`src/rtl/rgb_stream_tx.sv`:
```
// RGB565 -> RGB888 frame streamer. Accepts upstream pixels during ACTIVE and
// frames them with sof/eol, horizontal and vertical blanking, and a done pulse.
module rgb_stream_tx #(
    parameter int H_BLANK = 4,
    parameter int V_BLANK = 16
) (
    input  logic        clk,
    input  logic        rst,
    input  logic        start,
    input  logic [11:0] img_width,
    input  logic [11:0] img_height,
    input  logic [15:0] src_data,
    input  logic        src_valid,
    output logic        src_ready,
    output logic        dout_valid,
    output logic [7:0]  r_data,
    output logic [7:0]  g_data,
    output logic [7:0]  b_data,
    output logic        sof,
    output logic        eol,
    output logic        busy,
    output logic        frame_done
);
    localparam logic [1:0] S_IDLE   = 2'd0;
    localparam logic [1:0] S_ACTIVE = 2'd1;
    localparam logic [1:0] S_HBLANK = 2'd2;
    localparam logic [1:0] S_VBLANK = 2'd3;

    localparam int BMAX = (H_BLANK > V_BLANK) ? H_BLANK : V_BLANK;
    localparam int BW   = (BMAX < 2) ? 1 : $clog2(BMAX + 1);
    // Counter runs N-1 down to 0 so a blanking state lasts exactly N cycles.
    localparam logic [BW-1:0] H_LOAD = BW'((H_BLANK > 0) ? H_BLANK - 1 : 0);
    localparam logic [BW-1:0] V_LOAD = BW'((V_BLANK > 0) ? V_BLANK - 1 : 0);

    logic [1:0]    state_q, state_d;
    logic [11:0]   width_q, width_d, height_q, height_d;
    logic [11:0]   pix_cnt_q, pix_cnt_d, line_cnt_q, line_cnt_d;
    logic [BW-1:0] blank_cnt_q, blank_cnt_d;
    logic          dout_valid_q, dout_valid_d, sof_q, sof_d, eol_q, eol_d;
    logic          frame_done_q, frame_done_d;
    logic [7:0]    r_q, r_d, g_q, g_d, b_q, b_d;
    logic          xfer, last_pix, last_line;

    assign src_ready  = (state_q == S_ACTIVE);
    assign busy       = (state_q != S_IDLE);
    assign dout_valid = dout_valid_q;
    assign r_data     = r_q;
    assign g_data     = g_q;
    assign b_data     = b_q;
    assign sof        = sof_q;
    assign eol        = eol_q;
    assign frame_done = frame_done_q;

    assign xfer      = src_valid && src_ready;
    assign last_pix  = (pix_cnt_q == width_q - 12'd1);
    assign last_line = (line_cnt_q == height_q - 12'd1);

    always_comb begin
        state_d      = state_q;
        width_d      = width_q;
        height_d     = height_q;
        pix_cnt_d    = pix_cnt_q;
        line_cnt_d   = line_cnt_q;
        blank_cnt_d  = blank_cnt_q;
        r_d          = r_q;
        g_d          = g_q;
        b_d          = b_q;
        dout_valid_d = 1'b0;
        sof_d        = 1'b0;
        eol_d        = 1'b0;
        frame_done_d = 1'b0;
        case (state_q)
            S_IDLE: begin
                if (start && (img_width != 12'd0) && (img_height != 12'd0)) begin
                    width_d    = img_width;
                    height_d   = img_height;
                    pix_cnt_d  = 12'd0;
                    line_cnt_d = 12'd0;
                    state_d    = S_ACTIVE;
                end
            end
            S_ACTIVE: begin
                if (xfer) begin
                    dout_valid_d = 1'b1;
                    r_d   = {src_data[15:11], src_data[15:13]};
                    g_d   = {src_data[10:5],  src_data[10:9]};
                    b_d   = {src_data[4:0],   src_data[4:2]};
                    sof_d = (pix_cnt_q == 12'd0) && (line_cnt_q == 12'd0);
                    eol_d = last_pix;
                    if (last_pix) begin
                        pix_cnt_d  = 12'd0;
                        line_cnt_d = line_cnt_q + 12'd1;
                        if (last_line) begin
                            if (V_BLANK == 0) begin
                                state_d      = S_IDLE;
                                frame_done_d = 1'b1;
                            end else begin
                                state_d     = S_VBLANK;
                                blank_cnt_d = V_LOAD;
                            end
                        end else if (H_BLANK != 0) begin
                            state_d     = S_HBLANK;
                            blank_cnt_d = H_LOAD;
                        end
                    end else begin
                        pix_cnt_d = pix_cnt_q + 12'd1;
                    end
                end
            end
            S_HBLANK: begin
                if (blank_cnt_q == '0) state_d = S_ACTIVE;
                else                   blank_cnt_d = blank_cnt_q - BW'(1);
            end
            default: begin
                if (blank_cnt_q == '0) begin
                    state_d      = S_IDLE;
                    frame_done_d = 1'b1;
                end else begin
                    blank_cnt_d = blank_cnt_q - BW'(1);
                end
            end
        endcase
    end

    always_ff @(posedge clk or posedge rst) begin
        if (rst) begin
            state_q      <= S_IDLE;
            width_q      <= '0;
            height_q     <= '0;
            pix_cnt_q    <= '0;
            line_cnt_q   <= '0;
            blank_cnt_q  <= '0;
            r_q          <= '0;
            g_q          <= '0;
            b_q          <= '0;
            dout_valid_q <= 1'b0;
            sof_q        <= 1'b0;
            eol_q        <= 1'b0;
            frame_done_q <= 1'b0;
        end else begin
            state_q      <= state_d;
            width_q      <= width_d;
            height_q     <= height_d;
            pix_cnt_q    <= pix_cnt_d;
            line_cnt_q   <= line_cnt_d;
            blank_cnt_q  <= blank_cnt_d;
            r_q          <= r_d;
            g_q          <= g_d;
            b_q          <= b_d;
            dout_valid_q <= dout_valid_d;
            sof_q        <= sof_d;
            eol_q        <= eol_d;
            frame_done_q <= frame_done_d;
        end
    end
endmodule

```
`config.mk`:
```
export PLATFORM = ihp-sg13g2
export DESIGN_NAME = rgb_stream_tx
export DESIGN_NICKNAME = d
export VERILOG_FILES = /design/src/rtl/rgb_stream_tx.sv
export SDC_FILE = /design/constraint.sdc
export NUM_CORES = 1
export LEC_CHECK = 0
export ABC_AREA = 1
export BUFFER_PORTS_ARGS = -buffer_cell sg13g2_buf_2
export CAP_MARGIN = 20
export CORE_MARGIN = 24
export CORE_UTILIZATION = 40
export CTS_CLUSTER_SIZE = 5
export DETAILED_ROUTE_END_ITERATION = 12
export PLACE_DENSITY = 0.7
export REMOVE_ABC_BUFFERS = 1
export SLEW_MARGIN = 20
export SYNTH_ARGS = -nofsm -noshare
export SYNTH_HDL_FRONTEND = slang
export SYNTH_SLANG_ARGS = --single-unit
```
`constraint.sdc`:
```
create_clock -name clk -period 1.6 [get_ports clk]
set_input_delay 0 -clock clk [delete_from_list [all_inputs] [get_ports clk]]
set_output_delay 0 -clock clk [all_outputs]
set_load 0.01 [all_outputs]
```
==> results of run 1 <==
critical path, cell delays in order, from the launching register on:
cell and delay (ps):
dfrbpq_2 190, nor2_2 70, nand4_1 100, buf_2 110
nor3_2 100, nand3_1 160, nor2_2 80, nand2_2 70
xnor2_1 110, nor2_2 70, nand2_2 70, buf_2 90
inv_2 30, nand2_2 90, buf_2 120, nand3_1 40
nand2_1 60
flip-flops by register name, indices dropped and copies added (netlist names), 5 cells and up:
name and flops:
height_q 12, pix_cnt_q 12, g_data 6, line_cnt_q 12, r_data 5, blank_cnt_q 5
b_data 5, width_q 12
metrics by stage:
step	instances	worst slack (ps)	hold slack [ps]	instance area, um^2
2_1_floorplan	472	-781	99.4	7220
3_3_place_gp	593	7.80	174	8260
3_5_place_dp	595	-63.7	179	8280
4_1_cts	664	-54.9	14.1	9430
5_1_grt	668	-228	7.79	9530
6_report	668	-80.9	29.0	9530
layout make-up:
cell class	instances	area share, %
flip-flops and latches	75	38.6
multi-input cells	334	33.9
repair buffers	174	19.4
clock buffers	17	4.11
inverters	63	3.71
clock inverters	5	0.285
cell usage after synthesis (all sizes together):
library cell    n
nand2         129
dfrbpq         75
inv            63
nor2           44
o21ai          36
xnor2          29
nand3          27
mux2           22
buf            21
a21oi          10
nor4           10
nand2b          6
nand4           6
nor3            5
and3            4
xor2            3
nor2b           2
a22oi           1
repair_timing:
item	CTS	global route
hold endpoints to repair	40	0
hold buffers	40	0
setup buffers	7	5
gates cloned	0	0
pin swaps	0	17
setup endpoints to repair	29	35
gates resized for setup	5	16
path summary, 6_finish.rpt:
| kind | startpoint | end | slack (ps) | cells after the start |
|---|---|---|---|---|
| setup / recovery | width_q[0] | blank_cnt_q[1] | -80 | 16 |
| hold / removal | rst | g_data[2] | 30 | 2 |
| setup reg to reg | width_q[0] | blank_cnt_q[1] | -80 | 16 |
| hold reg to reg | blank_cnt_q[4] | blank_cnt_q[4] | 280 | 2 |
| max in group asynchronous | rst | eol | 1060 | 4 |
| min in group clk | src_valid | state_q[0] | 60 | 7 |
cell families (layout without fill, tap and decap cells):
family | after synthesis | after routing | share of synthesized area (%)
AOI/OAI and AO/OA | 47 | 47 | 5.73
xor gates and xnor gates | 32 | 32 | 6.21
and+or+nand+nor | 233 | 233 | 25.6
DFF | 75 | 75 | 49.1
muxes | 22 | 22 | 5.34
buffers and inverters | 84 | 259 | 8.03
metal layers:
| metal | share of wire (%) | global-route usage [%] | up-vias |
|---|---|---|---|
| Metal3 | 40 | 9.26 | 50 |
| Metal5 | 0 | 0 | - |
| Metal2 | 57 | 16.3 | 1575 |
| Metal4 | 2.3 | 0.265 | 0 |
| Metal1 | - | - | 1971 |
report_power, final:
part	total (mW)	internal, mW	switching [mW]
logic	2.20	1.06	1.15
registers	3.59	3.34	0.246
clock network	1.28	0.762	0.522
==> flow_summary_export.csv, run 1 <==
group,metric,value,unit
drt,dr_total_vias,3596,
sta,fin_ws,-80.9,ps
floorplanning,io_pins,74,
synthesis,synth_area,0.00748,mm^2
sta,setup_violations,27,
placement,hpwlAfterDp,11.6,mm
sta,max_slew_margin,90.1,%
synthesis,synthTopCellsByArea,"dfrbpq_1 49%, nand2_1 12%, xnor2_1 5.6%",
layout,nNetsFinal,709,
layout,final_util,52.9,%
floorplanning,die_area,0.0341,mm^2
setup_path,crit_path_end_kind,"flip-flop",
sta,slew_violations,0,
drt,drt_wl_total,15.4,mm
sta,hold_viol,0,
clock_tree,clk_latency,330,ps
drt,first_iter_violations,193,
layout,multi_input_area,0.00323,mm^2
sta,rsz0062_at_grt,"true",
synthesis,ys_ff_latch,75,
layout,drive_gt1_share,20.1,%
synthesis,yosysTopAreaCell,"dfrbpq_1",
power_and_ir_drop,power_leakage,595,nW
clock_tree,numCtsBuffers,17,
clock_tree,cts_tree,"done",
drt,drt-vias-per-instance,5.38,
power_and_ir_drop,ir_drop,24800,uV
grt,antenna_found_initial,0,
sta,post-route-period-util,105,%
synthesis,synth.distinct_cells,27,
setup_path,cp.required,1810,ps
layout,final_cell_mix,"117 x nand2_1, 81 x buf_2, 74 x dfrbpq_1",
placement,gp_congestion,0.535,
drt,wl_metal3,6.23,mm
drt,wl_metal2,8.85,mm
job,drv_cap,0,
clock_tree,path_clk_slew,30,ps
clock_tree,root_buffer,"buf_4",
drt,wl_per_cell,23.1,um
sta,finalClockSkew,9.05,ps
layout,final.fill_count,1010,
placement,port_buffers,73,
power_and_ir_drop,powerDensity,742,mW/mm^2
setup_path,critical_path_class,"reg -> reg",
grt,track_usage,6.25,%
synthesis,seq_area_frac_synth,49.1,%
synthesis,syn_inst,493,
floorplanning,core-area,0.0180,mm^2
hold_path,min_path_type,"in -> async",
sta,drv_fanout,1,
sta,finalCriticalPeriod,1680,ps
layout,seq_area,0.00368,mm^2
setup_path,cp-start-kind,"flip-flop",
setup_path,arrival,1890,ps
synthesis,ys_warn_count,1,
grt,grt_remaining_overflow,0,
floorplanning,rows,35,
floorplanning,die_y,185,um
power_and_ir_drop,total_power,7.08,mW
drt,wl_metal4,353,um
drt,antenna_left,0,
layout,diodes,0,
sta,fmax,595,MHz
clock_tree,cts_htree_levels,4,
clock_tree,cts.sinks,75,
grt,grt_pass1_wl,24.4,mm
floorplanning,start_util,41.5,%
floorplanning,die_w,185,um
drt,firstDrtPassIters,4,
drt,drc,0,
setup_path,crit_fanout,4,
floorplanning,n_tap_cell,0,
outcome,violations,"fanout limit, setup timing",
synthesis,netlist.area_leader.share,49.1,%
layout,final_common_cell,"nand2_1",
sta,finalSetupTns,-1310,ps
synthesis,syn_area_per_cell,15.2,um^2
outcome,status,"complete, but fails checks",
sta,worst_pin_slew,249,ps
clock_tree,cts_buffer_depth,2,
grt,grt_pass1_vias,3762,
grt,grt_max_degree,17,
layout,area_delta_synth_final,27.5,%
Power figures use the tool's default switching activity.
==> inputs of run 2 (changes only) <==
--- a/config.mk
+++ b/config.mk
@@ -9,10 +9,10 @@
 export BUFFER_PORTS_ARGS = -buffer_cell sg13g2_buf_2
 export CAP_MARGIN = 20
 export CORE_MARGIN = 24
-export CORE_UTILIZATION = 40
+export CORE_UTILIZATION = 51
 export CTS_CLUSTER_SIZE = 5
 export DETAILED_ROUTE_END_ITERATION = 12
-export PLACE_DENSITY = 0.7
+export PLACE_DENSITY = 0.85
 export REMOVE_ABC_BUFFERS = 1
 export SLEW_MARGIN = 20
 export SYNTH_ARGS = -nofsm -noshare
==> run 2 against run 1 <==
Effect of this change:
- the run still ends with fanout limit, setup timing unresolved
- non-clock buffer count down 1
- clock power barely moved
- combinational power grew 4%
- flip-flop and latch count is the same
- largest cell class unchanged
- largest power group unchanged
==> flow_summary_export.csv, run 2 (same netlist as run 1, synthesis figures left out) <==
group,metric,value,unit
setup_path,path_common_cell,"nand2_2",
layout,area_delta_synth_final,28.2,%
grt,metal4_usage,0.361,%
power_and_ir_drop,p_clk_share,17.6,%
sta,slew_violations,0,
grt,track_usage,7.30,%
clock_tree,numCtsBuffers,17,
outcome,violations,"fanout limit, setup timing",
setup_path,max_stage_delay,190,ps
job,drv_cap,0,
drt,dr_total_vias,3784,
floorplanning,n_tap_cell,0,
grt,grt_max_degree,17,
grt,antenna_found_initial,0,
grt,grt_pass1_wl,24.1,mm
clock_tree,clk_latency,330,ps
sta,rsz0062_at_grt,"true",
clock_tree,cts_tree,"done",
power_and_ir_drop,p_sw_share,27.3,%
placement,gp_congestion,0.585,
sta,fmax,576,MHz
setup_path,crit_slowest_cell,"dfrbpq_2",
floorplanning,die_y,169,um
setup_path,arrival,1950,ps
floorplanning,start_util,52.8,%
sta,setup_violations,31,
power_and_ir_drop,power_frac_seq,50.4,%
sta,fin_ws,-137,ps
placement,dp_cells,593,
sta,finalCriticalPeriod,1740,ps
power_and_ir_drop,powerDensity,744,mW/mm^2
power_and_ir_drop,p_int,5.19,mW
drt,antenna_left,0,
setup_path,worst-path-buf-inv,4,
sta,worst_pin_slew,243,ps
layout,final_cell_mix,"104 x nand2_1, 75 x buf_2, 73 x dfrbpq_1",
floorplanning,io_pins,74,
clock_tree,cts.sinks,75,
clock_tree,path_clk_slew,30,ps
layout,stdcell_count,667,
clock_tree,cts_htree_levels,4,
clock_tree,cts_buffer_depth,2,
grt,metal2_usage,19.6,%
setup_path,cp.required,1810,ps
floorplanning,rows,31,
layout,diodes,0,
power_and_ir_drop,ir_drop,18200,uV
setup_path,rrSetupSlack,-140,ps
layout,nNetsFinal,708,
drt,drc,0,
floorplanning,die_area,0.0286,mm^2
grt,metal3_usage,10.4,%
sta,post-route-period-util,109,%
drt,wl_per_cell,22.7,um
setup_path,crit_fanout,7,
sta,max_slew_margin,90.3,%
floorplanning,core-area,0.0142,mm^2
placement,port_buffers,73,
setup_path,crit_path_end_kind,"flip-flop",
grt,grt_pass1_vias,3804,
power_and_ir_drop,power_leakage,362,nW
drt,firstDrtPassIters,4,
floorplanning,die_w,169,um
power_and_ir_drop,pwr-share-comb,32.0,%
drt,first_iter_violations,217,
sta,finalClockSkew,3.66,ps
clock_tree,root_buffer,"buf_4",
outcome,status,"complete, but fails checks",
drt,drt-vias-per-instance,5.67,
layout,final_common_cell,"nand2_1",
setup_path,critical_path_class,"reg -> reg",
layout,drive_gt1_share,21.9,%
sta,drv_fanout,1,
grt,gr-max-usage-layer,"Metal2",
power_and_ir_drop,switchingPower,1.95,mW
setup_path,cp_top_family,"simple AND/OR/NAND/NOR gates",
drt,drt_wl_total,15.2,mm
placement,hpwlAfterDp,11.4,mm
sta,timing.hold.ws,41.6,ps
setup_path,cp-start-kind,"flip-flop",
setup_path,path_cells,"nor2_2 -> nand4_1 -> buf_2 -> nor3_2 -> nand4_1 -> buf_1 -> nand2_1 -> nand2_1 -> nand2_1 -> nor2b_2 -> nand2_2 -> buf_1 -> inv_2 -> nand2_2 -> nand2_2 -> nand2_2 -> nand2_2",
hold_path,min_path_type,"in -> async",
grt,grt_remaining_overflow,0,
sta,hold_viol,0,
-- run 2: routing by layer --
metal | vias to the layer above | wire (um)
Metal3 | 119 | 5900
Metal1 | 1983 | -
Metal5 | - | 0
Metal4 | 0 | 870
Metal2 | 1682 | 8400
-- run 2: what timing repair did --
action / 4_1_cts / 5_1_grt
resized for setup: 16 / 25
hold buffers: 40 / 0
pin swaps: 3 / 21
endpoints found under the hold margin: 40 / 0
setup buffers: 10 / 5
setup endpoints to repair: 29 / 32
-- run 2: worst register-to-register path, stage delays in order (launching register included) --
cell and delay [ps]:
dfrbpq_2 190, nor2_2 70, nand4_1 90, buf_2 110, nor3_2 110, nand4_1 190, buf_1 110, nand2_1 50
nand2_1 50, nand2_1 40, nor2b_2 110, nand2_2 70, buf_1 80, inv_2 30, nand2_2 100, nand2_2 120
nand2_2 80, nand2_2 30
-- run 2: layout make-up --
type / instances / area, um^2
fillers: 648 / 4590
multi-input cells: 334 / 3300
clock buffers: 17 / 392
repair buffers: 173 / 1820
inverters: 63 / 365
clock inverters: 5 / 27.2
flip-flops and latches: 75 / 3680
-- run 2: final timing paths --
| kind | startpoint | end | depth (start not counted) |
|---|---|---|---|
| setup / recovery | width_q[1] | blank_cnt_q[2] | 17 |
| hold / removal | rst | g_data[1] | 2 |
| setup reg to reg | width_q[1] | blank_cnt_q[2] | 17 |
| hold reg to reg | blank_cnt_q[4] | blank_cnt_q[4] | 2 |
| max in group asynchronous | rst | height_q[7] | 4 |
| min in group clk | start | width_q[9] | 4 |
-- run 2: power by group through the flow --
stage	Combinational, mW	Sequential [mW]	Clock, mW
floorplan	1.27	3.64	0
global placement	1.97	3.59	0
detailed placement	2.03	3.62	0
CTS	2.19	3.60	1.28
global route	2.54	3.65	1.36
finish	2.29	3.59	1.25
-- run 2: metrics by stage --
| step | power [mW] | setup slack (ps) | utilization, % | area, um^2 | TNS (ps) |
|---|---|---|---|---|---|
| after floorplan | 4.91 | -781 | - | 7220 | -25200 |
| after global placement | 5.56 | 9.53 | 58.2 | 8250 | 0 |
| after detailed placement | 5.65 | -94.9 | 58.2 | 8250 | -1740 |
| after CTS | 7.07 | -90.2 | 66.8 | 9470 | -1510 |
| after global routing | 7.56 | -316 | 67.6 | 9590 | -8140 |
| final | 7.14 | -137 | 67.6 | 9590 | -2970 |
==> inputs of run 3 (changes only) <==
--- a/config.mk
+++ b/config.mk
@@ -5,14 +5,15 @@
 export SDC_FILE = /design/constraint.sdc
 export NUM_CORES = 1
 export LEC_CHECK = 0
-export ABC_AREA = 1
 export BUFFER_PORTS_ARGS = -buffer_cell sg13g2_buf_2
 export CAP_MARGIN = 20
+export CELL_PAD_IN_SITES_DETAIL_PLACEMENT = 0
+export CELL_PAD_IN_SITES_GLOBAL_PLACEMENT = 1
 export CORE_MARGIN = 24
-export CORE_UTILIZATION = 51
+export CORE_UTILIZATION = 41
 export CTS_CLUSTER_SIZE = 5
 export DETAILED_ROUTE_END_ITERATION = 12
-export PLACE_DENSITY = 0.85
+export PLACE_DENSITY = 0.84
 export REMOVE_ABC_BUFFERS = 1
 export SLEW_MARGIN = 20
 export SYNTH_ARGS = -nofsm -noshare
==> run 3 against run 2 <==
Effect of this change:
- the flow still finishes with violations (fanout limit, setup timing)
- power rose by 10%
- design area rose by 9.5%
- combinational power rose by 5%
- flip-flop and latch count did not move
- sequential share of layout area fell by 3.3 points
- register-to-register slack improved by 70 ps
- critical endpoint unchanged
==> flow_summary_export.csv, run 3 <==
group,metric,value,unit
outcome,status,"complete, but fails checks",
outcome,violations,"fanout limit, setup timing",
setup_path,cp-start-kind,"flip-flop",
power_and_ir_drop,total_power,7.86,mW
synthesis,yosys.area_share.simple,24.8,%
hold_path,min_path_type,"in -> async",
layout,diodes,0,
floorplanning,die_area,0.0350,mm^2
grt,track_usage,7.04,%
placement,placed_area,0.00869,mm^2
grt,antenna_found_initial,0,
layout,area_delta_synth_final,32.3,%
placement,port_buffers,73,
synthesis,seq_area_frac_synth,46.3,%
sta,rsz0062_at_grt,"true",
sta,max_slew_margin,90.5,%
synthesis,synth_area,0.00793,mm^2
synthesis,syn_inst,481,
clock_tree,path_clk_slew,30,ps
setup_path,worst-path-stages,11,
drt,wl_per_cell,27.8,um
synthesis,syn_area_per_cell,16.5,um^2
placement,hpwlAfterDp,13.1,mm
synthesis,synth_compound_area_share,7.31,%
power_and_ir_drop,powerDensity,749,mW/mm^2
sta,fmax,600,MHz
setup_path,crit_fanout,4,
layout,nNetsFinal,694,
drt,drt_wl_total,18.1,mm
clock_tree,cts.sinks,75,
synthesis,yosysTopAreaCell,"dfrbpq_1",
drt,firstDrtPassIters,5,
setup_path,worst-path-buf-inv,4,
synthesis,synth.distinct_cells,31,
floorplanning,rows,36,
synthesis,ys_warn_count,1,
clock_tree,root_buffer,"buf_8",
synthesis,yosys.cell_count.top_type,"dfrbpq_1",
synthesis,synthMuxAreaShare,11.0,%
grt,grt_remaining_overflow,0,
layout,drive_gt1_share,19.0,%
sta,finalCriticalPeriod,1670,ps
floorplanning,io_pins,74,
floorplanning,start_util,42.0,%
grt,grt_pass1_vias,4130,
clock_tree,clk_latency,300,ps
floorplanning,die_w,187,um
drt,dr_total_vias,4078,
layout,fin_area,0.0105,mm^2
drt,antenna_left,0,
synthesis,synth_comb_area_leader,"simple AND/OR/NAND/NOR gates",
clock_tree,numCtsBuffers,17,
synthesis,netlist.area_leader.share,46.3,%
synthesis,ys_ff_latch,75,
sta,slew_violations,0,
sta,post-route-period-util,104,%
setup_path,critical_path_class,"reg -> reg",
setup_path,crit_path_end_kind,"flip-flop",
job,drv_cap,0,
clock_tree,cts_buffer_depth,2,
synthesis,synthXorXnorAreaFrac,3.66,%
setup_path,rr_worst_depth,11,
setup_path,path_common_cell,"buf_1",
layout,final_common_cell,"buf_2",
sta,worst_pin_slew,238,ps
floorplanning,core-area,0.0189,mm^2
drt,drt-vias-per-instance,6.25,
clock_tree,cts_htree_levels,4,
setup_path,max_stage_delay,230,ps
grt,grt_max_degree,17,
drt,first_iter_violations,217,
setup_path,path_cells,"nor3_1 -> buf_1 -> nand3_1 -> mux2_1 -> nand2_2 -> buf_1 -> buf_1 -> and4_2 -> buf_8 -> o21ai_1 -> a21o_1",
floorplanning,die_y,187,um
drt,drc,0,
setup_path,cp_top_family,"simple AND/OR/NAND/NOR gates",
clock_tree,cts_tree,"done",
floorplanning,n_tap_cell,0,
placement,gp_congestion,0.544,
setup_path,crit_slowest_cell,"and4_2",
power_and_ir_drop,ir_drop,8410,uV
setup_path,cp.required,1770,ps
grt,grt_pass1_wl,27.7,mm
setup_path,arrival,1840,ps
layout,final_cell_mix,"80 x buf_2, 73 x dfrbpq_1, 69 x buf_1",
synthesis,ys_top_cells_by_count,"75 x dfrbpq_1, 48 x mux2_1, 47 x buf_1, 40 x nand2_1, 32 x nand3_1",
sta,finalClockSkew,8.88,ps
layout,final.fill_count,1002,
power_and_ir_drop,power_leakage,611,nW
synthesis,synthFlopType,"dfrbpq_1",
sta,hold_viol,0,
sta,setup_violations,18,
sta,drv_fanout,1,
synthesis,synthTopCellsByArea,"dfrbpq_1 46%, mux2_1 11%, buf_1 4.3%",
sta,timing.hold.ws,69.0,ps
sta,fin_ws,-65.5,ps
==> run 3: stage by stage <==
stage	cells	utilization (%)	setup slack, ps	setup TNS [ps]
2_1_floorplan	427	-	-764	-27610
3_3_place_gp	570	46.0	32.6	0
3_5_place_dp	570	46.0	-20.1	-55.8
4_1_cts	641	54.1	1.01	0
5_1_grt	653	55.6	-199	-4070
6_report	653	55.6	-65.5	-413
==> run 3: layout make-up <==
| type | instances | area (um^2) | area share [%] |
|---|---|---|---|
| multi-input cells | 333 | 3750 | 35.7 |
| flip-flops and latches | 75 | 3680 | 35.0 |
| repair buffers | 204 | 2190 | 20.8 |
| clock buffers | 17 | 749 | 7.14 |
| inverters | 19 | 103 | 0.985 |
| clock inverters | 5 | 27.2 | 0.259 |
==> run 3: power by group <==
part           switching, mW  total, mW  internal (mW)
Combinational           1.22       2.40           1.18
Sequential             0.262       3.33           3.07
Clock                  0.630       2.13           1.50
Total                   2.11       7.86           5.75
==> run 3: timing repair <==
| action | 4_1_cts | 5_1_grt |
|---|---|---|
| endpoints found under the hold margin | 43 | 0 |
| setup endpoints to repair | 20 | 46 |
| resized for setup | 4 | 22 |
| hold buffers | 42 | 0 |
| pin swaps | 3 | 15 |
| setup buffers | 7 | 13 |
==> run 3: kinds of logic (layout without fill, tap and decap cells) <==
group	Yosys count	count (layout)
simple gates	208	208
buf+inv	73	245
xor+xnor	20	20
compound gates	57	57
mux	48	48
flops	75	75
==> run 3: worst paths after layout <==
kind                                      from        endpoint  slack, ps
worst max-delay path                width_q[5]  blank_cnt_q[2]        -70
worst min-delay path                       rst     height_q[3]         70
worst max register to register      width_q[5]  blank_cnt_q[2]        -70
worst min register to register  blank_cnt_q[4]  blank_cnt_q[4]        300
max in group asynchronous                  rst      width_q[8]       1050
min in group clk                  src_data[12]       r_data[4]        260
==> run 3: routing by layer <==
metal	wire length, um	share of wire, %	GRT usage (%)
Metal3	7680	42	10.7
Metal2	9600	53	18.1
Metal5	0	0	0
Metal4	842	4.6	0.234
